This design was run with a modified .lib file in place of the original IHP SG13G2 PDK's. Gate delays, capacitances and power were changed (see the excerpt below), so these are not the results of the original IHP SG13G2. The PDK's .lef, .gds and wire RC files are unchanged.

### src/rtl/seven_seg_scan_if.sv
// Bus between a display-data producer and the seven_seg_scan multiplexer.
// The producer loads hold data; the scanner returns digit/anode/dp/frame.
interface seven_seg_scan_if #(
  parameter int NDIGITS = 8
);
  logic                   load;
  logic [4*NDIGITS-1:0]   value;
  logic [NDIGITS-1:0]     dp_in;
  logic [NDIGITS-1:0]     blank;
  logic [3:0]             digit;
  logic [NDIGITS-1:0]     an_n;
  logic                   dp_n;
  logic                   frame;

  modport master (
    output load, value, dp_in, blank,
    input  digit, an_n, dp_n, frame
  );

  modport slave (
    input  load, value, dp_in, blank,
    output digit, an_n, dp_n, frame
  );
endinterface

### src/rtl/seven_seg_scan.sv
// Multiplexed seven-segment scanner with per-slot anode guard time.
// Define SEVEN_SEG_SCAN_LZB_EN to enable leading-zero blanking.
module seven_seg_scan #(
  parameter int NDIGITS = 8,
  parameter int DIV     = 100000,
  parameter int GUARD   = 4
) (
  input  logic             clk,
  input  logic             rst,
  seven_seg_scan_if.slave  bus
);
  localparam int CW = (DIV > 1) ? $clog2(DIV) : 1;
  localparam int IW = (NDIGITS > 1) ? $clog2(NDIGITS) : 1;

  logic [CW-1:0]          cnt_reg, cnt_next;
  logic [IW-1:0]          idx_reg, idx_next;
  logic [4*NDIGITS-1:0]   hold_value_reg, hold_value_next;
  logic [NDIGITS-1:0]     hold_dp_reg, hold_dp_next;
  logic [NDIGITS-1:0]     hold_blank_reg, hold_blank_next;

  logic [3:0]             digit_reg, digit_next;
  logic [NDIGITS-1:0]     an_n_reg, an_n_next;
  logic                   dp_n_reg, dp_n_next;
  logic                   frame_reg, frame_next;

  logic [NDIGITS-1:0]     lzb_blank;
  logic [NDIGITS-1:0]     digit_off;
  logic                   slot_end;

  assign slot_end = (cnt_reg == CW'(DIV - 1));

  always_comb begin
    cnt_next        = slot_end ? '0 : cnt_reg + CW'(1);
    idx_next        = idx_reg;
    if (slot_end)
      idx_next = (idx_reg == IW'(NDIGITS - 1)) ? '0 : idx_reg + IW'(1);
    hold_value_next = bus.load ? bus.value : hold_value_reg;
    hold_dp_next    = bus.load ? bus.dp_in : hold_dp_reg;
    hold_blank_next = bus.load ? bus.blank : hold_blank_reg;
  end

  // Leading-zero detection on the post-load hold value so a load and its
  // blanking effect appear together.
  generate
    for (genvar gi = 0; gi < NDIGITS; gi++) begin : g_lzb
`ifdef SEVEN_SEG_SCAN_LZB_EN
      if (gi == 0) begin : g_first
        assign lzb_blank[gi] = 1'b0;
      end else begin : g_upper
        assign lzb_blank[gi] = (hold_value_next[4*NDIGITS-1:4*gi] == '0);
      end
`else
      assign lzb_blank[gi] = 1'b0;
`endif
      assign digit_off[gi] = hold_blank_next[gi] | lzb_blank[gi];
    end
  endgenerate

  // Outputs are registered from next-state values, so they always
  // describe the current cnt/idx/hold contents.
  always_comb begin
    digit_next = 4'h0;
    an_n_next  = '1;
    dp_n_next  = 1'b1;
    for (int i = 0; i < NDIGITS; i++) begin
      if (idx_next == IW'(i)) begin
        digit_next = hold_value_next[4*i +: 4];
        if ((cnt_next >= CW'(GUARD)) && !digit_off[i]) begin
          an_n_next[i] = 1'b0;
          dp_n_next    = ~hold_dp_next[i];
        end
      end
    end
    frame_next = (cnt_next == '0) && (idx_next == '0);
  end

  always_ff @(posedge clk or posedge rst) begin
    if (rst) begin
      cnt_reg        <= '0;
      idx_reg        <= '0;
      hold_value_reg <= '0;
      hold_dp_reg    <= '0;
      hold_blank_reg <= '1;
      digit_reg      <= 4'h0;
      an_n_reg       <= '1;
      dp_n_reg       <= 1'b1;
      frame_reg      <= 1'b0;
    end else begin
      cnt_reg        <= cnt_next;
      idx_reg        <= idx_next;
      hold_value_reg <= hold_value_next;
      hold_dp_reg    <= hold_dp_next;
      hold_blank_reg <= hold_blank_next;
      digit_reg      <= digit_next;
      an_n_reg       <= an_n_next;
      dp_n_reg       <= dp_n_next;
      frame_reg      <= frame_next;
    end
  end

  assign bus.digit = digit_reg;
  assign bus.an_n  = an_n_reg;
  assign bus.dp_n  = dp_n_reg;
  assign bus.frame = frame_reg;
endmodule

### src/flat_wrapper.sv
// flat-port wrapper written by rule: the top's interface ports become plain ports
module seven_seg_scan_flat 
#(
  parameter int NDIGITS = 8,
  parameter int DIV     = 100000,
  parameter int GUARD   = 4
)
  (clk, rst, bus_load, bus_value, bus_dp_in, bus_blank, bus_digit, bus_an_n, bus_dp_n, bus_frame);
  seven_seg_scan_if #(.NDIGITS(NDIGITS)) bus_i ();
  input  logic clk;
  input  logic rst;
  input wire logic [$bits(bus_i.load)-1:0] bus_load;
  input wire logic [$bits(bus_i.value)-1:0] bus_value;
  input wire logic [$bits(bus_i.dp_in)-1:0] bus_dp_in;
  input wire logic [$bits(bus_i.blank)-1:0] bus_blank;
  output wire logic [$bits(bus_i.digit)-1:0] bus_digit;
  output wire logic [$bits(bus_i.an_n)-1:0] bus_an_n;
  output wire logic [$bits(bus_i.dp_n)-1:0] bus_dp_n;
  output wire logic [$bits(bus_i.frame)-1:0] bus_frame;
  assign bus_i.load = bus_load;
  assign bus_i.value = bus_value;
  assign bus_i.dp_in = bus_dp_in;
  assign bus_i.blank = bus_blank;
  assign bus_digit = bus_i.digit;
  assign bus_an_n = bus_i.an_n;
  assign bus_dp_n = bus_i.dp_n;
  assign bus_frame = bus_i.frame;
  seven_seg_scan #(.NDIGITS(NDIGITS), .DIV(DIV), .GUARD(GUARD)) u_core (.clk(clk), .rst(rst), .bus(bus_i));
endmodule
### config.mk
export PLATFORM = ihp-sg13g2
export DESIGN_NAME = seven_seg_scan_flat
export DESIGN_NICKNAME = d
export VERILOG_FILES = /design/src/rtl/seven_seg_scan_if.sv /design/src/rtl/seven_seg_scan.sv /design/src/flat_wrapper.sv
export SDC_FILE = /design/constraint.sdc
export NUM_CORES = 1
export LEC_CHECK = 0
export BUFFER_PORTS_ARGS = -buffer_cell sg13g2_buf_1
export CAP_MARGIN = 10
export CORE_UTILIZATION = 40
export DETAILED_ROUTE_END_ITERATION = 10
export GPL_TIMING_DRIVEN = 0
export LIB_FILES = /design/modified/sg13g2_stdcell_typ_1p20V_25C.lib
export PLACE_DENSITY = 0.64
export SYNTH_ARGS = -nofsm -noshare
export SYNTH_HDL_FRONTEND = slang
export SYNTH_SLANG_ARGS = --single-unit
### constraint.sdc
create_clock -name clk -period 1.5 [get_ports clk]
set_input_delay 0.15 -clock clk [delete_from_list [all_inputs] [get_ports clk]]
set_output_delay 0.15 -clock clk [all_outputs]
set_load 0.02 [all_outputs]
### ihp-sg13g2_excerpts/config.mk
# Some lines of ihp-sg13g2/config.mk
# A value set with ?= is a default, which the design's own settings replace.
export DONT_USE_CELLS += \
sg13g2_lgcp_1 \
sg13g2_sighold \
sg13g2_slgcp_1 \
sg13g2_dfrbp_2
export IO_PLACER_V ?= Metal2
export IO_PLACER_H ?= Metal3
export CORE_MARGIN ?= 17.5
export PLACE_DENSITY ?= 0.65
export MIN_ROUTING_LAYER    ?= Metal2
export MAX_ROUTING_LAYER    ?= Metal5
### ihp-sg13g2_excerpts/tech.lef
# Some lines of ihp-sg13g2/lef/sg13g2_tech.lef
LAYER Metal2
  TYPE ROUTING ;
  DIRECTION VERTICAL ;
  PITCH 0.48 ;
  WIDTH 0.20 ;
END Metal2
LAYER Metal3
  TYPE ROUTING ;
  DIRECTION HORIZONTAL ;
  PITCH 0.42 ;
  WIDTH 0.20 ;
END Metal3
LAYER Metal4
  TYPE ROUTING ;
  DIRECTION VERTICAL ;
  PITCH 0.48 ;
  WIDTH 0.20 ;
END Metal4
LAYER Metal5
  TYPE ROUTING ;
  DIRECTION HORIZONTAL ;
  PITCH 0.42 ;
  WIDTH 0.20 ;
END Metal5
# Some lines of ihp-sg13g2/lef/sg13g2_stdcell.lef
SITE CoreSite
  CLASS CORE ;
  SIZE 0.48 BY 3.78 ;
END CoreSite
### ihp-sg13g2_excerpts/setRC.tcl
# Some lines of ihp-sg13g2/setRC.tcl
# kohm/um and pF/um, for estimates until the routed wires are extracted.
set_layer_rc -layer Metal2 -resistance 2.53519E-03 -capacitance 1.69121E-04
set_layer_rc -layer Metal3 -resistance 1.54329E-03 -capacitance 1.82832E-04
set_layer_rc -layer Metal4 -resistance 6.31424E-04 -capacitance 1.66454E-04
set_layer_rc -layer Metal5 -resistance 6.84051E-04 -capacitance 8.57431E-05
set_wire_rc -signal -resistance 2.07259E-03 -capacitance 1.73072E-04
set_wire_rc -clock -resistance 2.48603E-03 -capacitance 1.44812E-04
### ihp-sg13g2_excerpts/modified/cells.lib
/* modified .lib (not the original values) */
/* Excerpt of the modified library that the flow read. Cells: for some kinds of gate, the type with
   the most instances after synthesis of run 1. Some cells of the worst setup path after synthesis
   of run 1 are included. Delay tables are given for some arcs of that path, cut to the rows and
   columns near its slews and loads. Of an arc's conditions, only those that set its delay on the
   path are kept. The other tables are samples, cut to their first index points. Everything else is
   left out. */
/* /design/modified/sg13g2_stdcell_typ_1p20V_25C.lib (modified) */
library (sg13g2_stdcell_typ_1p20V_25C) {
  delay_model : table_lookup;
  capacitive_load_unit (1,pf);
  leakage_power_unit : "1pW";
  time_unit : "1ns";
  voltage_unit : "1V";
  nom_voltage : 1.2;
  power_lut_template (POWER_7x7ds1) {
    variable_1 : input_transition_time;
    variable_2 : total_output_net_capacitance;
  }
  lu_table_template (TIMING_DELAY_7x7ds1) {
    variable_1 : input_net_transition;
    variable_2 : total_output_net_capacitance;
  }
  power_lut_template (passive_POWER_7x1ds1) {
    variable_1 : input_transition_time;
  }
  cell (sg13g2_a21oi_1) {
    area : 9.072;
    cell_leakage_power : 43.5013;
    pin (Y) {
      direction : "output";
      function : "!((A1*A2)+B1)";
    }
    pin (A1) {
      direction : "input";
      capacitance : 0.002381;
    }
    pin (A2) {
      direction : "input";
      capacitance : 0.0024091;
    }
    pin (B1) {
      direction : "input";
      capacitance : 0.00227385;
    }
  }
  cell (sg13g2_a22oi_1) {
    area : 10.8486;
    pin (Y) {
      direction : "output";
      function : "!((A1*A2)+(B1*B2))";
      timing () {
        related_pin : "A2";
        timing_sense : negative_unate;
        timing_type : combinational;
        when : "(A1 * B1)";
        cell_fall (TIMING_DELAY_7x7ds1) {
          index_1 ("0.0186, 0.0966");
          index_2 ("0.001, 0.0234");
          values ( \
            "0.0406411, 0.120416", \
            "0.0659997, 0.151775" \
          );
        }
      }
    }
    pin (A1) {
      direction : "input";
      capacitance : 0.00245185;
    }
    pin (A2) {
      direction : "input";
      capacitance : 0.0024456;
    }
    pin (B1) {
      direction : "input";
      capacitance : 0.00239992;
    }
    pin (B2) {
      direction : "input";
      capacitance : 0.00238216;
    }
  }
  cell (sg13g2_and3_1) {
    area : 12.7008;
    cell_leakage_power : 86.5306;
    pin (X) {
      direction : "output";
      function : "(A*B*C)";
    }
    pin (A) {
      direction : "input";
      capacitance : 0.00174965;
    }
    pin (B) {
      direction : "input";
      capacitance : 0.00173494;
    }
    pin (C) {
      direction : "input";
      capacitance : 0.00174051;
    }
  }
  cell (sg13g2_and4_1) {
    area : 14.5152;
    pin (X) {
      direction : "output";
      function : "(A*B*C*D)";
      timing () {
        related_pin : "B";
        timing_sense : positive_unate;
        timing_type : combinational;
        cell_rise (TIMING_DELAY_7x7ds1) {
          index_1 ("0.0186, 0.0966, 0.174");
          index_2 ("0.001, 0.0234");
          values ( \
            "0.130135, 0.215013", \
            "0.160187, 0.245356", \
            "0.184171, 0.27083" \
          );
        }
      }
    }
    pin (A) {
      direction : "input";
      capacitance : 0.00163514;
    }
    pin (B) {
      direction : "input";
      capacitance : 0.0017221;
    }
    pin (C) {
      direction : "input";
      capacitance : 0.00171892;
    }
    pin (D) {
      direction : "input";
      capacitance : 0.00172441;
    }
  }
  cell (sg13g2_buf_1) {
    area : 7.2576;
    cell_leakage_power : 72.8092;
    pin (X) {
      direction : "output";
      function : "A";
    }
    pin (A) {
      direction : "input";
      capacitance : 0.00187861;
    }
  }
  cell (sg13g2_buf_2) {
    area : 9.072;
    pin (X) {
      direction : "output";
      function : "A";
      timing () {
        related_pin : "A";
        timing_sense : positive_unate;
        timing_type : combinational;
        cell_fall (TIMING_DELAY_7x7ds1) {
          index_1 ("0.0186, 0.0966");
          index_2 ("0.001, 0.0468");
          values ( \
            "0.0512801, 0.102957", \
            "0.0817561, 0.134525" \
          );
        }
      }
    }
    pin (A) {
      direction : "input";
      capacitance : 0.00217399;
    }
  }
  cell (sg13g2_dfrbpq_1) {
    area : 48.9888;
    cell_leakage_power : 321.625;
    pin (Q) {
      direction : "output";
      function : "IQ";
      timing () {
        related_pin : "CLK";
        timing_sense : non_unate;
        timing_type : rising_edge;
        cell_rise (TIMING_DELAY_7x7ds1) {
          index_1 ("0.0186, 0.0966");
          index_2 ("0.001, 0.0234");
          values ( \
            "0.12036, 0.170598", \
            "0.14929, 0.199971" \
          );
        }
      }
    }
    pin (CLK) {
      direction : "input";
      capacitance : 0.00207726;
      internal_power () {
        rise_power (passive_POWER_7x1ds1) {
          index_1 ("0.0186, 0.0966");
          values ( \
            "0.0129248, 0.0124728" \
          );
        }
      }
    }
    pin (D) {
      direction : "input";
      capacitance : 0.00106471;
    }
    pin (RESET_B) {
      direction : "input";
      capacitance : 0.00381499;
    }
    ff (IQ,IQN) {
      clear : "RESET_B'";
      clocked_on : "CLK";
      next_state : "D";
    }
  }
  cell (sg13g2_inv_1) {
    area : 5.4432;
    cell_leakage_power : 35.9118;
    pin (Y) {
      direction : "output";
      function : "!(A)";
      timing () {
        related_pin : "A";
        timing_sense : negative_unate;
        timing_type : combinational;
        cell_rise (TIMING_DELAY_7x7ds1) {
          index_1 ("0.0186, 0.0966");
          index_2 ("0.001, 0.0234");
          values ( \
            "0.0168631, 0.0696155", \
            "0.0326634, 0.104451" \
          );
        }
      }
    }
    pin (A) {
      direction : "input";
      capacitance : 0.0026954;
    }
  }
  cell (sg13g2_mux2_1) {
    area : 18.144;
    cell_leakage_power : 100.999;
    pin (X) {
      direction : "output";
      function : "(!S*A0)+(S*A1)";
      timing () {
        related_pin : "A0";
        timing_sense : positive_unate;
        timing_type : combinational;
        cell_rise (TIMING_DELAY_7x7ds1) {
          index_1 ("0.0186, 0.0966, 0.174");
          index_2 ("0.001, 0.0234, 0.039");
          values ( \
            "0.0606548, 0.114873, 0.148953", \
            "0.08792, 0.142394, 0.176548", \
            "0.106474, 0.161633, 0.195897" \
          );
        }
      }
      internal_power () {
        related_pin : "S";
        rise_power (POWER_7x7ds1) {
          index_1 ("0.0186, 0.0966, 0.174");
          index_2 ("0.001, 0.0234, 0.039");
          values ( \
            "0.00762449, 0.00794419, 0.00796729", \
            "0.00754776, 0.00785125, 0.00790031", \
            "0.00752155, 0.00776557, 0.00781732" \
          );
        }
      }
    }
    pin (A0) {
      direction : "input";
      capacitance : 0.00194638;
    }
    pin (A1) {
      direction : "input";
      capacitance : 0.00201923;
    }
    pin (S) {
      direction : "input";
      capacitance : 0.00353522;
    }
  }
  cell (sg13g2_nand2_1) {
    area : 7.2576;
    cell_leakage_power : 54.4346;
    pin (Y) {
      direction : "output";
      function : "!(A*B)";
      timing () {
        related_pin : "B";
        timing_sense : negative_unate;
        timing_type : combinational;
        cell_fall (TIMING_DELAY_7x7ds1) {
          index_1 ("0.0186, 0.0966");
          index_2 ("0.001, 0.0234");
          values ( \
            "0.0347103, 0.126893", \
            "0.0590975, 0.163409" \
          );
        }
      }
    }
    pin (A) {
      direction : "input";
      capacitance : 0.00277049;
    }
    pin (B) {
      direction : "input";
      capacitance : 0.002859;
    }
  }
  cell (sg13g2_nor2_1) {
    area : 7.2576;
    cell_leakage_power : 46.4372;
    pin (Y) {
      direction : "output";
      function : "!(A+B)";
      timing () {
        related_pin : "A";
        timing_sense : negative_unate;
        timing_type : combinational;
        cell_rise (TIMING_DELAY_7x7ds1) {
          index_1 ("0.0186, 0.0966");
          index_2 ("0.001, 0.0234");
          values ( \
            "0.0440453, 0.181563", \
            "0.0688911, 0.214242" \
          );
        }
      }
      internal_power () {
        related_pin : "B";
        rise_power (POWER_7x7ds1) {
          index_1 ("0.0186, 0.0966");
          index_2 ("0.001, 0.0234");
          values ( \
            "0.00287702, 0.00341514", \
            "0.00276958, 0.0030889" \
          );
        }
      }
    }
    pin (A) {
      direction : "input";
      capacitance : 0.00228051;
    }
    pin (B) {
      direction : "input";
      capacitance : 0.00218929;
    }
  }
  cell (sg13g2_o21ai_1) {
    area : 9.072;
    cell_leakage_power : 79.7832;
    pin (Y) {
      direction : "output";
      function : "!((A1+A2)*B1)";
      timing () {
        related_pin : "A1";
        timing_sense : negative_unate;
        timing_type : combinational;
        cell_rise (TIMING_DELAY_7x7ds1) {
          index_1 ("0.0186, 0.0966");
          index_2 ("0.001, 0.0234, 0.039");
          values ( \
            "0.0594889, 0.199028, 0.294576", \
            "0.08486, 0.227868, 0.323668" \
          );
        }
      }
    }
    pin (A1) {
      direction : "input";
      capacitance : 0.00219151;
    }
    pin (A2) {
      direction : "input";
      capacitance : 0.00217139;
    }
    pin (B1) {
      direction : "input";
      capacitance : 0.00208626;
    }
  }
  cell (sg13g2_or3_1) {
    area : 12.7008;
    cell_leakage_power : 62.1807;
    pin (X) {
      direction : "output";
      function : "(A+B+C)";
      timing () {
        related_pin : "B";
        timing_sense : positive_unate;
        timing_type : combinational;
        cell_fall (TIMING_DELAY_7x7ds1) {
          index_1 ("0.0186, 0.0966");
          index_2 ("0.001, 0.0234, 0.039");
          values ( \
            "0.124264, 0.197001, 0.233705", \
            "0.151584, 0.224581, 0.261681" \
          );
        }
      }
    }
    pin (A) {
      direction : "input";
      capacitance : 0.00230886;
    }
    pin (B) {
      direction : "input";
      capacitance : 0.00224959;
    }
    pin (C) {
      direction : "input";
      capacitance : 0.00213874;
    }
  }
  cell (sg13g2_xor2_1) {
    area : 14.5152;
    cell_leakage_power : 90.5603;
    pin (X) {
      direction : "output";
      function : "(A^B)";
      timing () {
        related_pin : "A";
        timing_sense : non_unate;
        timing_type : combinational;
        cell_rise (TIMING_DELAY_7x7ds1) {
          index_1 ("0.0186, 0.0966, 0.174");
          index_2 ("0.001, 0.0234");
          values ( \
            "0.0434574, 0.141094", \
            "0.0646313, 0.165588", \
            "0.077589, 0.186206" \
          );
        }
      }
    }
    pin (A) {
      direction : "input";
      capacitance : 0.00436641;
    }
    pin (B) {
      direction : "input";
      capacitance : 0.00390306;
    }
  }
}
# results with the modified .lib
# Word-level counts from Yosys, hierarchy flattened

Cells that the tools add are included.

Mux-type cells: 46
Bitwise logic cells: 8
$add $sub $neg: 2
$lt $le $gt $ge: 1
Equality and inequality tests: 9
Reductions and logical operators: 19

Operators with widths:

| cell                                                                | count |
|---|---|
| two-way mux 1 bit                                                   | 32 |
| two-way mux 32 bit                                                  | 1 |
| two-way mux 4 bit                                                   | 8 |
| adder 17 x 1 -> 17 bit (second input constant)                      | 1 |
| == test 17 bit (second input constant)                              | 1 |
| greater-or-equal comparator 17 x 3 -> 1 bit (second input constant) | 1 |
| logical NOT 17 bit                                                  | 1 |
| two-way mux 17 bit                                                  | 1 |
| two-way mux 8 bit                                                   | 2 |
| == test 3 bit (second input constant)                               | 5 |
| logical AND 1 bit                                                   | 9 |
| logical NOT 1 bit                                                   | 8 |
| inverter 1 bit                                                      | 8 |
| == test 3 x 2 -> 1 bit (second input constant)                      | 2 |
| two-way mux 3 bit                                                   | 2 |
| adder 3 x 1 -> 3 bit (second input constant)                        | 1 |
| == test 3 x 1 -> 1 bit (second input constant)                      | 1 |
| logical NOT 3 bit                                                   | 1 |

Output and inout bits: 14
Input port bits: 51
Logic and storage cells: 94
Bits in registers: 82

# Depth between registers and ports, before layout

Gate-level depths: netlist of run 1.

Depth in word-level cells: 20
Depth in mapped cells: 9
Mapped depth without buffers: 6

# Worst setup path after synthesis of run 1

OpenSTA, ideal clock, no wires.

Path kind: reg-to-reg
Start point: register u_core.cnt_reg[0]
End point: register u_core.digit_reg[0] (netlist: u_core.bus.digit[0])
Clock period less this slack: 1.094 ns
Buffers on the path: 3
Data required time: 1.407 ns
Setup slack: 0.406 ns
Data arrival time: 1.001 ns
Cell stages (with the launch flop): 10
Setup time: 0.093 ns
Cell sequence: dfrbpq_1 > and4_1 > buf_8 > and4_1 > buf_4 > nand2_1 > buf_2 > a21oi_1 > a22oi_1 > or3_1

Cells in the longest elaborated chain, start to end: 11
Elaborated cells on any way between the ends: 18
Classes of those cells: eq/ne: 8; mux: 9; reduce/logical: 1

RTL lines:

| item                           | RTL line             | text |
|---|---|---|
| start: declaration             | seven_seg_scan.sv:15 | `logic [CW-1:0] cnt_reg, cnt_next;` |
| start signal: assignment       | seven_seg_scan.sv:89 | `cnt_reg <= cnt_next;` |
| == test 17 bit *               | seven_seg_scan.sv:30 | `assign slot_end = (cnt_reg == CW'(DIV - 1));` |
| two-way mux 3 bit *            | seven_seg_scan.sv:35 | `if (slot_end)` |
| logical NOT 3 bit              | seven_seg_scan.sv:66 | `if (idx_next == IW'(i)) begin` |
| two-way mux 4 bit (7 in a row) | seven_seg_scan.sv:66 |  |
| two-way mux 4 bit *            | seven_seg_scan.sv:66 |  |
| named net u_core.digit_next[0] | seven_seg_scan.sv:21 | `logic [3:0] digit_reg, digit_next;` |
| end signal: assignment         | seven_seg_scan.sv:94 | `digit_reg <= digit_next;` |
| end: declaration               | seven_seg_scan.sv:21 |  |

Mark *: on every way through the listed nets, which the timed path passes. The rest lies on a longest branch.

# Final worst setup path of run 1

Start point: register u_core.cnt_reg[0]
End point: register u_core.digit_reg[2] (netlist: u_core.bus.digit[2])

Same word-level chain as after synthesis.

# Use of the excerpt's cells after synthesis of run 1

Cells by type:

| cell                          | count | total area (sq um) |
|---|---|---|
| dfrbpq_1                      | 82    | 4,017.1 |
| mux2_1                        | 53    | 961.6 |
| nor2_1                        | 29    | 210.5 |
| inv_1                         | 25    | 136.1 |
| nand2_1                       | 23    | 166.9 |
| buf_1                         | 19    | 137.9 |
| a21oi_1                       | 12    | 108.9 |
| xor2_1                        | 11    | 159.7 |
| a22oi_1                       | 10    | 108.5 |
| o21ai_1                       | 9     | 81.6 |
| and3_1                        | 7     | 88.9 |
| buf_2                         | 5     | 45.4 |
| or3_1                         | 4     | 50.8 |
| and4_1                        | 3     | 43.5 |
| types not in the excerpt (18) | 102   | 1,268.3 |
| total                         | 394   | 7,585.6 |

# Cell delays on the worst setup path before layout of run 1

OpenSTA, ideal clock, no wires.

Path kind: reg-to-reg
Launch clock arrival: 0.0000 ns

Arc by arc:

| cell     | arc      | edge in and out | input transition (ns) | fanout | load capacitance (pF) | arc delay (ns) |
|---|---|---|---|---|---|---|
| dfrbpq_1 | CLK to Q | rise to rise    | 0.0000                | 5      | 0.0147                | 0.1442 |
| and4_1   | C to X   | rise to rise    | 0.0537                | 1      | 0.0072                | 0.1750 |
| buf_8    | A to X   | rise to rise    | 0.0562                | 6      | 0.0163                | 0.0673 |
| and4_1   | B to X   | rise to rise    | 0.0197                | 1      | 0.0032                | 0.1389 |
| buf_4    | A to X   | rise to rise    | 0.0408                | 7      | 0.0179                | 0.0812 |
| nand2_1  | B to Y   | rise to fall    | 0.0302                | 3      | 0.0070                | 0.0636 |
| buf_2    | A to X   | fall to fall    | 0.0544                | 10     | 0.0228                | 0.0901 |
| a21oi_1  | A1 to Y  | fall to rise    | 0.0404                | 1      | 0.0025                | 0.0529 |
| a22oi_1  | A2 to Y  | rise to fall    | 0.0468                | 1      | 0.0022                | 0.0543 |
| or3_1    | B to X   | fall to fall    | 0.0450                | 1      | 0.0011                | 0.1337 |

Data arrival time: 1.0012 ns
Data required time: 1.4072 ns
Setup slack: 0.4060 ns

# results with the modified .lib
==> reports/metrics.yaml, run 1 <==
grt_pass1_vias: 3476
whs_ns: 0.0463
wl_metal2_um: 7270
required_ns: 1.67
hpwl_um: 11200
rows: 36
yosysWarnings: 1
synthFlopType: "dfrbpq_1"
dieArea_sq_um: 29800
power_frac_comb_pct: 5.3
yosys.area.top_type_share_pct: 53.0
crit_type: "register to register"
cts_tree: "done"
grt.overflow.total: 0
drive_gt1_share_pct: 9.21
p_int_w: 0.00458
drv_fanout: 1
ys_ff_latch: 82
post-cts-setup-buffers: 0
vias: 3203
drc_errors: 0
die_h_um: 173
io_buffers: 64
path_common_cell: "buf_1"
dr_wl_metal4_um: 441
grt_max_degree: 17
final_nets: 560
seqPwrFrac_pct: 69.1
fin_tns_setup_ns: 0
maxCapViolations: 0
finalCriticalPeriod_ns: 1.36
rsz0062_at_grt: "false"
pwr-share-clk_pct: 25.6
worstSetupStartpointType: "register"
antenna_left: 0
crit_slowest_cell: "and4_1"
drtIter0Drc: 234
fmax_mhz: 734
clockBufferDepth: 2
ios: 65
synth.distinct_cells: 32
well_tap_count: 0
setup_viol: 0
syn_area_sq_um: 7590
final_cells: 521
design.core.area_sq_um: 18700
arrival_ns: 1.53
finalHoldViolCount: 0
regArea_sq_um: 4020
ys_top_cells_by_area: "dfrbpq_1 53%, mux2_1 13%, nor2_1 2.8%"
postSynthAreaPerCell_sq_um: 19.3
fp.dieW_um: 173
cts_buffers: 17
path_clk_slew_ns: 0.03
relSlewSlack_pct: 86.4
gp_congestion: 0.539
wl_metal3_um: 6650
largest_reg_flops: 32
fin_crit_sh_pct: 90.8
n_antenna_cell: 0
multiInputGateArea_sq_um: 3130
fin_ws_ns: 0.138
cts_root_buf: "buf_4"
p_leak_nw: 292
violations: "fanout limit"
viasPerCell: 6.15
yosysTopAreaCell: "dfrbpq_1"
htree_levels: 4
track_usage_pct: 6.86
slew_viol_final: 0
fin_skew_ns: 0.00390
max_stage_delay_ns: 0.20
syn_inst: 394
synth.yosys.seq_area_share_pct: 53.0
crit_path_max_fanout: 8
place_inst: 490
wl_per_cell_um: 27.6
clock_latency_ns: 0.26
antenna_found_initial: 0
dr.pass1.iters: 4
status: "complete, but fails checks"
syn_nets: 445
start_util_pct: 40.6
p_sw_share_pct: 12.5
p_switching_w: 0.000654
grt_pass1_wl_um: 22600
powerDensity_nw_per_um2: 595
crit_chain: "and4_1, buf_8, nand4_1, buf_1, nor2_2, buf_1, buf_1, nand2_1, a22oi_1, or3_1"
pre_cts_ws_ns: -0.0157
tightest_slew_ns: 0.341
min_path_type: "primary input to register"
syn_to_final_growth_pct: 16.1
vdd_drop_max_v: 0.00550
end_kind: "register"
n_fill_cell: 1098
finalWirelength_um: 14400
cts_sinks: 82
synth_stat cells, types with 8 or more instances:
cell and number:
nor2_1 29, dfrbpq_1 82, nand2b_1 8, nor4_1 8, inv_1 25, nor2b_1 11, a21oi_1 12, o21ai_1 9
nor3_1 20, xor2_1 11, mux2_1 53, nand2_1 23, buf_1 19, a22oi_1 10, nand3_1 10
path summary, 6_finish.rpt:
path / from / slack [ns] / end / cells after the start
min: bus_value[10] / 0.05 / u_core.hold_value_reg[10] / 2
min in group asynchronous: rst / 0.30 / u_core.hold_value_reg[9] / 4
max reg2reg: u_core.cnt_reg[0] / 0.14 / u_core.bus.digit[2] / 10
max in group asynchronous: rst / 0.95 / u_core.hold_dp_reg[4] / 5
max: u_core.cnt_reg[0] / 0.14 / u_core.bus.digit[2] / 10
min reg2reg: u_core.cnt_reg[1] / 0.22 / u_core.cnt_reg[1] / 1
through the flow:
step / instance area [sq um] / util, % / power (W)
6_report: 8810 / 47.2 / 0.00524
5_1_grt: 8810 / 47.2 / 0.00541
4_1_cts: 8800 / 47.1 / 0.00528
3_5_place_dp: 8280 / 44.3 / 0.00392
3_3_place_gp: 8050 / 43.1 / 0.00391
2_1_floorplan: 7590 / - / 0.00383
power groups by stage:
stage | sequential [W] | combinational [W] | clock (W)
2_1_floorplan | 0.00365 | 0.000181 | 0
3_3_place_gp | 0.00365 | 0.000261 | 0
3_5_place_dp | 0.00364 | 0.000281 | 0
4_1_cts | 0.00362 | 0.000284 | 0.00138
5_1_grt | 0.00363 | 0.000311 | 0.00147
6_report | 0.00362 | 0.000280 | 0.00134
final cells by class:
class	count	area share [%]
sequential	82	45.6
timing repair buffer	96	7.91
buffer	31	3.54
clock buffer	31	5.89
multi-input combinational	256	35.5
inverter	25	1.54
repair_timing:
action | in CTS | in global routing
setup endpoints to repair | 0 | 2
gates resized for setup | 0 | 1
hold buffers | 0 | 0
logic make-up after synthesis:
logic type	count (synthesis)	share of synthesized area (%)
muxes	58	15.2
buffers and inverters	56	5.91
AOI/OAI and AO/OA	39	5.40
DFF	82	53.0
xor gates and xnor gates	18	3.44
and+or+nand+nor	141	17.1
placed cells by master (no fill, tap or decap), drive strengths merged:
| cell | instances |
|---|---|
| nand4 | 2 |
| o21ai | 9 |
| nand3 | 10 |
| nand3b | 4 |
| xor2 | 11 |
| and3 | 7 |
| nor2b | 11 |
| buf | 158 |
| a22oi | 10 |
| a21oi | 12 |
| nor2 | 30 |
| nand2 | 23 |
| mux4 | 5 |
| and4 | 4 |
| xnor2 | 7 |
| and2 | 6 |
| inv | 25 |
| a21o | 3 |
| nand2b | 8 |
| a221oi | 5 |
| mux2 | 53 |
| or3 | 4 |
| nor3 | 22 |
| or2 | 2 |
| dfrbpq | 82 |
| nor4 | 8 |
critical path, delay by kind of cell, from the launching register on:
kind,cells,cell delay [ns]
and+or+nand+nor,5,0.57
AOI/OAI and AO/OA,1,0.08
buffers and inverters,4,0.45
DFF,1,0.16
metal layers:
layer | GRT usage [%] | part of all wire, % | up-vias
Metal5 | 0 | 0.063 | -
Metal4 | 0.123 | 3.1 | 2
Metal3 | 11.4 | 46 | 79
Metal2 | 16.4 | 51 | 1447
Metal1 | - | - | 1675
(Power assumes the default switching activity.)
==> run 2, diff against run 1 <==
- CORE_MARGIN: unset -> 20
# results with the modified .lib
==> run 2 against run 1 <==
  * The flow still finishes with violations (fanout limit)
  * Fmax decreased by 1.6%
  * Die area up 5.9%
  * Clock power about the same
  * Sequential cell count unchanged
  * First-iteration DRC count down 30%
  * Non-clock buffer count fell by 1
  * Cell count down 0.19%
  * Wire length rose by 2.4%
  * Critical path depth increased by 2
  * Sequential power about the same
==> reports/metrics.yaml, run 2 (same netlist as run 1, synthesis figures left out) <==
status: "complete, but fails checks"  # unchanged
violations: "fanout limit"  # unchanged
drive_gt1_share_pct: 9.23  # was 9.21%
die_h_um: 178  # was 173 um
final_common_cell: "buf_1"  # unchanged
start_util_pct: 41.8  # was 40.6%
r2r_slack_ns: 0.12  # was 0.14 ns
dpl_cell_area_sq_um: 8280  # about the same
fmax_mhz: 722  # was 734 MHz
relSlewSlack_pct: 85.9  # was 86.4%
max_stage_delay_ns: 0.17  # was 0.20 ns
hpwl_um: 11600  # was 11200 um
fin_skew_ns: 0.00898  # was 0.00390 ns
crit_chain: "buf_1, buf_2, buf_1, buf_2, buf_1, buf_1, buf_2, mux2_1, a22oi_1, a22oi_1, a221oi_1, a221oi_1"  # was and4_1, buf_8, nand4_1, buf_1, nor2_2, buf_1, buf_1, nand2_1, a22oi_1, or3_1
finalHoldViolCount: 0  # unchanged
n_antenna_cell: 0  # unchanged
htree_levels: 4  # unchanged
fin_tns_setup_ns: 0  # unchanged
largest_reg_flops: 32  # unchanged
fin_ws_ns: 0.115  # was 0.138 ns
reg2reg_to: "u_core.bus.an_n[4]"  # was u_core.bus.digit[2]
path_common_cell: "buf_1"  # unchanged
drv_fanout: 1  # unchanged
rows: 35  # was 36
dr_wl_metal4_um: 393  # was 441 um
cts_tree: "done"  # unchanged
path_clk_slew_ns: 0.03  # about the same
r2r_cells: 11  # was 10
drc_errors: 0  # unchanged
hold_path.startpoint: "bus_dp_in[2]"  # was bus_value[10]
path_buf_inv: 7  # was 4
drtIter0Drc: 163  # was 234
clockBufferDepth: 2  # unchanged
cts_root_buf: "buf_4"  # unchanged
min_path_type: "primary input to register"  # unchanged
ios: 65  # unchanged
powerDensity_nw_per_um2: 596  # was 595 nW/um^2
vdd_drop_max_v: 0.00659  # was 0.00550 V
crit_path_max_fanout: 8  # unchanged
finalWirelength_um: 14700  # was 14400 um
fin_area_sq_um: 8800  # was 8810 sq um
crit_slowest_cell: "buf_1"  # was and4_1
slew_viol_final: 0  # unchanged
cts_sinks: 82  # unchanged
grt_pass1_wl_um: 23000  # was 22600 um
io_buffers: 64  # unchanged
wl_metal3_um: 6850  # was 6650 um
antenna_left: 0  # unchanged
required_ns: 1.65  # was 1.67 ns
layout_common_cells: "113 x buf_1, 82 x dfrbpq_1, 53 x mux2_1"  # was 115 x buf_1, 82 x dfrbpq_1, 53 x mux2_1
cts_buffers: 17  # unchanged
hold_buffers: 0  # unchanged
tightest_slew_ns: 0.353  # was 0.341 ns
arrival_ns: 1.54  # was 1.53 ns
setup_viol: 0  # unchanged
wl_per_cell_um: 28.3  # was 27.6 um
well_tap_count: 0  # unchanged
gp_congestion: 0.518  # was 0.539
whs_ns: 0.0502  # was 0.0463 ns
dieArea_sq_um: 31600  # was 29800 sq um
end_kind: "register"  # unchanged
viasPerCell: 6.33  # was 6.15
pre_cts_ws_ns: -0.213  # was -0.0157 ns
clock_latency_ns: 0.26  # about the same
track_usage_pct: 6.47  # was 6.86%
ctsResizeCount: 0  # unchanged
maxCapViolations: 0  # unchanged
r2r_start: "u_core.cnt_reg[11]"  # was u_core.cnt_reg[0]
vias: 3289  # was 3203
antenna_found_initial: 0  # unchanged
wl_metal2_um: 7460  # was 7270 um
n_fill_cell: 1051  # was 1098
crit_type: "primary input to register"  # was register to register
holdPathStages: 2  # unchanged
crit_family: "buffers and inverters"  # was simple AND/OR/NAND/NOR gates
design.core.area_sq_um: 18200  # was 18700 sq um
fin_crit_sh_pct: 92.3  # was 90.8%
hold-path-endpoint: "u_core.hold_dp_reg[2]"  # was u_core.hold_value_reg[10]
rsz0062_at_grt: "false"  # unchanged
grt.overflow.total: 0  # unchanged
p_leak_nw: 279  # was 292 nW
finalCriticalPeriod_ns: 1.38  # was 1.36 ns
grt_max_degree: 17  # unchanged
post-cts-setup-buffers: 0  # unchanged
final_nets: 559  # was 560
syn_to_final_growth_pct: 16.0  # was 16.1%
fp.dieW_um: 178  # was 173 um
dr.pass1.iters: 4  # unchanged
grt_pass1_vias: 3520  # was 3476
worstSetupStartpointType: "primary input"  # was register
[run 2: changes by cell type in the layout (fill, tap and decap cells not counted), sizes merged]
cell / delta
buf: -1
[run 2: power by group]
group          total, W  internal [W]  switching, W
registers       0.00362       0.00360     0.0000217
logic          0.000281      0.000149      0.000132
clock network   0.00134      0.000838      0.000503
total           0.00524       0.00458      0.000657
[run 2: how the worst max path moves through the flow]
stage / start / to / slack, ns / cells past startpoint
after global routing: bus_load / u_core.bus.dp_n / 0.005 / 12
after floorplan: rst / u_core.bus.an_n[0] / 0.35 / 1
after CTS: bus_load / u_core.bus.dp_n / 0.05 / 12
after detailed placement: bus_load / u_core.bus.dp_n / -0.21 / 12
after global placement: rst / u_core.bus.an_n[3] / -0.14 / 2
final: bus_load / u_core.bus.dp_n / 0.12 / 12
[run 2: worst reg2reg max path, stage by stage (launching register included)]
cell and delay (ns):
dfrbpq_1 0.13, buf_4 0.06, nor3_1 0.14, nand3_1 0.12
buf_2 0.09, buf_1 0.11, nor2_2 0.12, buf_1 0.11
buf_1 0.16, nor4_1 0.08, o21ai_1 0.11, nor2_1 0.05
[run 2: cell type report]
class	count	area [sq um]	area share, %
inverters	25	136	1.55
flip-flops and latches	82	4020	45.7
plain buffers	31	312	3.55
repair buffers	95	691	7.86
clock buffers	31	519	5.90
multi-input cells	256	3120	35.5
[run 2: routing by layer]
layer | GRT usage [%] | share of wire, % | up-vias
Metal2 | 15.5 | 51 | 1526
Metal4 | 0.0722 | 2.7 | 4
Metal1 | - | - | 1678
Metal5 | 0 | 0.054 | -
Metal3 | 10.8 | 47 | 81
[run 2: through the flow]
step / utilization (%) / power [W] / std cells
4_1_cts: 48.4 / 0.00527 / 520
5_1_grt: 48.4 / 0.00539 / 520
3_5_place_dp: 45.6 / 0.00393 / 489
3_3_place_gp: 44.3 / 0.00391 / 458
2_1_floorplan: - / 0.00383 / 394
6_report: 48.4 / 0.00524 / 520
==> run 3, diff against run 2 <==
- CORE_MARGIN: 20 -> 30
# results with the modified .lib
==> run 3 against run 2 <==
  * The run still ends with fanout limit unresolved
  * Combinational power about the same
  * Final area did not move
  * First-iteration DRC count fell by 18%
  * Sequential cell count unchanged
  * Clock-buffer cell count is the same
  * Global-route usage down 1.0 points
==> reports/metrics.yaml, run 3 (same netlist as run 1, synthesis figures left out) <==
relSlewSlack_pct: 86.0  # was 85.9%
hold_path.startpoint: "bus_value[21]"  # was bus_dp_in[2]
p_sw_share_pct: 12.6  # was 12.5%
rsz0062_at_grt: "false"  # unchanged
power_frac_comb_pct: 5.3  # was 5.4%
hpwl_um: 12400  # was 11600 um
grt-busiest-layer: "Metal2"  # unchanged
maxCapViolations: 0  # unchanged
r2r_start: "u_core.idx_reg[2]"  # was u_core.cnt_reg[11]
worstSetupStartpointType: "register"  # was primary input
fin_skew_ns: 0.00417  # was 0.00898 ns
clock_latency_ns: 0.25  # was 0.26 ns
fp.dieW_um: 198  # was 178 um
max_stage_delay_ns: 0.21  # was 0.17 ns
finalWirelength_um: 15600  # was 14700 um
min_path_type: "primary input to register"  # unchanged
whs_ns: 0.0528  # was 0.0502 ns
wl_per_cell_um: 30.1  # was 28.3 um
grt_util_metal2_pct: 13.4  # was 15.5%
antenna_found_initial: 0  # unchanged
dieArea_sq_um: 39100  # was 31600 sq um
ios: 65  # unchanged
viasPerCell: 6.19  # was 6.33
crit_slowest_cell: "buf_1"  # unchanged
required_ns: 1.65  # about the same
status: "complete, but fails checks"  # unchanged
layout_common_cells: "113 x buf_1, 82 x dfrbpq_1, 53 x mux2_1"  # unchanged
n_antenna_cell: 0  # unchanged
final_common_cell: "buf_1"  # unchanged
vias: 3219  # was 3289
io_buffers: 64  # unchanged
pwr-share-clk_pct: 25.6  # about the same
htree_levels: 4  # unchanged
violations: "fanout limit"  # unchanged
rows: 36  # was 35
fin_crit_sh_pct: 91.5  # was 92.3%
hold_buffers: 0  # unchanged
crit_type: "register to register"  # was primary input to register
crit_family: "buffers and inverters"  # unchanged
track_usage_pct: 5.44  # was 6.47%
drc_errors: 0  # unchanged
post-cts-setup-buffers: 0  # unchanged
seqPwrFrac_pct: 69.0  # was 69.1%
arrival_ns: 1.52  # was 1.54 ns
cts_buffers: 17  # unchanged
fmax_mhz: 729  # was 722 MHz
gp_congestion: 0.519  # was 0.518
crit_chain: "buf_1, buf_1, inv_1, buf_1, buf_1, nor4_1, a21oi_1, o21ai_1, a221oi_1"  # was buf_1, buf_2, buf_1, buf_2, buf_1, buf_1, buf_2, mux2_1, a22oi_1, a22oi_1, a221oi_1, a221oi_1
ctsResizeCount: 0  # unchanged
setup_viol: 0  # unchanged
end_kind: "register"  # unchanged
grt_pass1_wl_um: 23800  # was 23000 um
start_util_pct: 40.6  # was 41.8%
syn_to_final_growth_pct: 16.0  # unchanged
largest_reg_flops: 32  # unchanged
path_clk_slew_ns: 0.03  # about the same
grt_max_degree: 17  # unchanged
cts_sinks: 82  # unchanged
clockBufferDepth: 2  # unchanged
drtIter0Drc: 133  # was 163
tightest_slew_ns: 0.350  # was 0.353 ns
path_buf_inv: 5  # was 7
well_tap_count: 0  # unchanged
p_switching_w: 0.000658  # was 0.000657 W
grt.overflow.total: 0  # unchanged
p_total_w: 0.00524  # about the same
drv_fanout: 1  # unchanged
vdd_drop_max_v: 0.00347  # was 0.00659 V
final_nets: 559  # unchanged
path_common_cell: "buf_1"  # unchanged
cts_root_buf: "buf_4"  # unchanged
antenna_left: 0  # unchanged
die_h_um: 198  # was 178 um
crit_path_max_fanout: 8  # unchanged
dr.pass1.iters: 4  # unchanged
finalHoldViolCount: 0  # unchanged
finalCriticalPeriod_ns: 1.37  # was 1.38 ns
metal4_usage_pct: 0  # was 0.0722%
grt_pass1_vias: 3467  # was 3520
cts_tree: "done"  # unchanged
p_int_w: 0.00458  # about the same
drive_gt1_share_pct: 9.23  # unchanged
n_fill_cell: 1090  # was 1051
metal3_usage_pct: 8.85  # was 10.8%
powerDensity_nw_per_um2: 596  # about the same
design.core.area_sq_um: 18700  # was 18200 sq um
startpoint: "u_core.idx_reg[2]"  # was bus_load
p_leak_nw: 293  # was 279 nW
slew_viol_final: 0  # unchanged
[run 3: metal layers]
layer | vias to the layer above | routed length, um
Metal1 | 1669 | -
Metal2 | 1495 | 8050
Metal3 | 55 | 7150
Metal4 | 0 | 438
Metal5 | - | 0
[run 3: cell type report]
| cell class | count | area, sq um | area share, % |
|---|---|---|---|
| sequential | 82 | 4020 | 45.7 |
| clock buffer | 31 | 519 | 5.90 |
| timing repair buffer | 95 | 691 | 7.86 |
| multi-input combinational | 256 | 3120 | 35.5 |
| buffer | 31 | 312 | 3.55 |
| inverter | 25 | 136 | 1.55 |
[run 3: path summary, 6_finish.rpt]
kind / end / slack [ns] / cells past startpoint
hold / removal: u_core.hold_value_reg[21] / 0.05 / 2
max in group asynchronous: u_core.bus.an_n[1] / 0.74 / 6
hold reg to reg: u_core.cnt_reg[1] / 0.21 / 1
min in group asynchronous: u_core.hold_value_reg[17] / 0.20 / 3
setup reg to reg: u_core.bus.dp_n / 0.13 / 9
setup / recovery: u_core.bus.dp_n / 0.13 / 9
[run 3: power groups by stage]
| stage | clock [W] | sequential, W | combinational, W |
|---|---|---|---|
| 4_1_cts | 0.00138 | 0.00362 | 0.000286 |
| 5_1_grt | 0.00146 | 0.00362 | 0.000314 |
| 2_1_floorplan | 0 | 0.00365 | 0.000181 |
| 6_report | 0.00134 | 0.00362 | 0.000280 |
| 3_5_place_dp | 0 | 0.00364 | 0.000283 |
| 3_3_place_gp | 0 | 0.00365 | 0.000261 |
[run 3: stage by stage]
stage                     setup TNS (ns)  cell area, sq um  instances  utilization [%]  setup WS, ns
after floorplan                        0              7590        394                -         0.347
after global placement            -12.08              8050        458             43.1        -0.165
after detailed placement         -0.0208              8280        489             44.3       -0.0122
after CTS                              0              8790        520             47.1        0.0950
after global routing                   0              8800        520             47.1        0.0378
final                                  0              8800        520             47.1         0.128
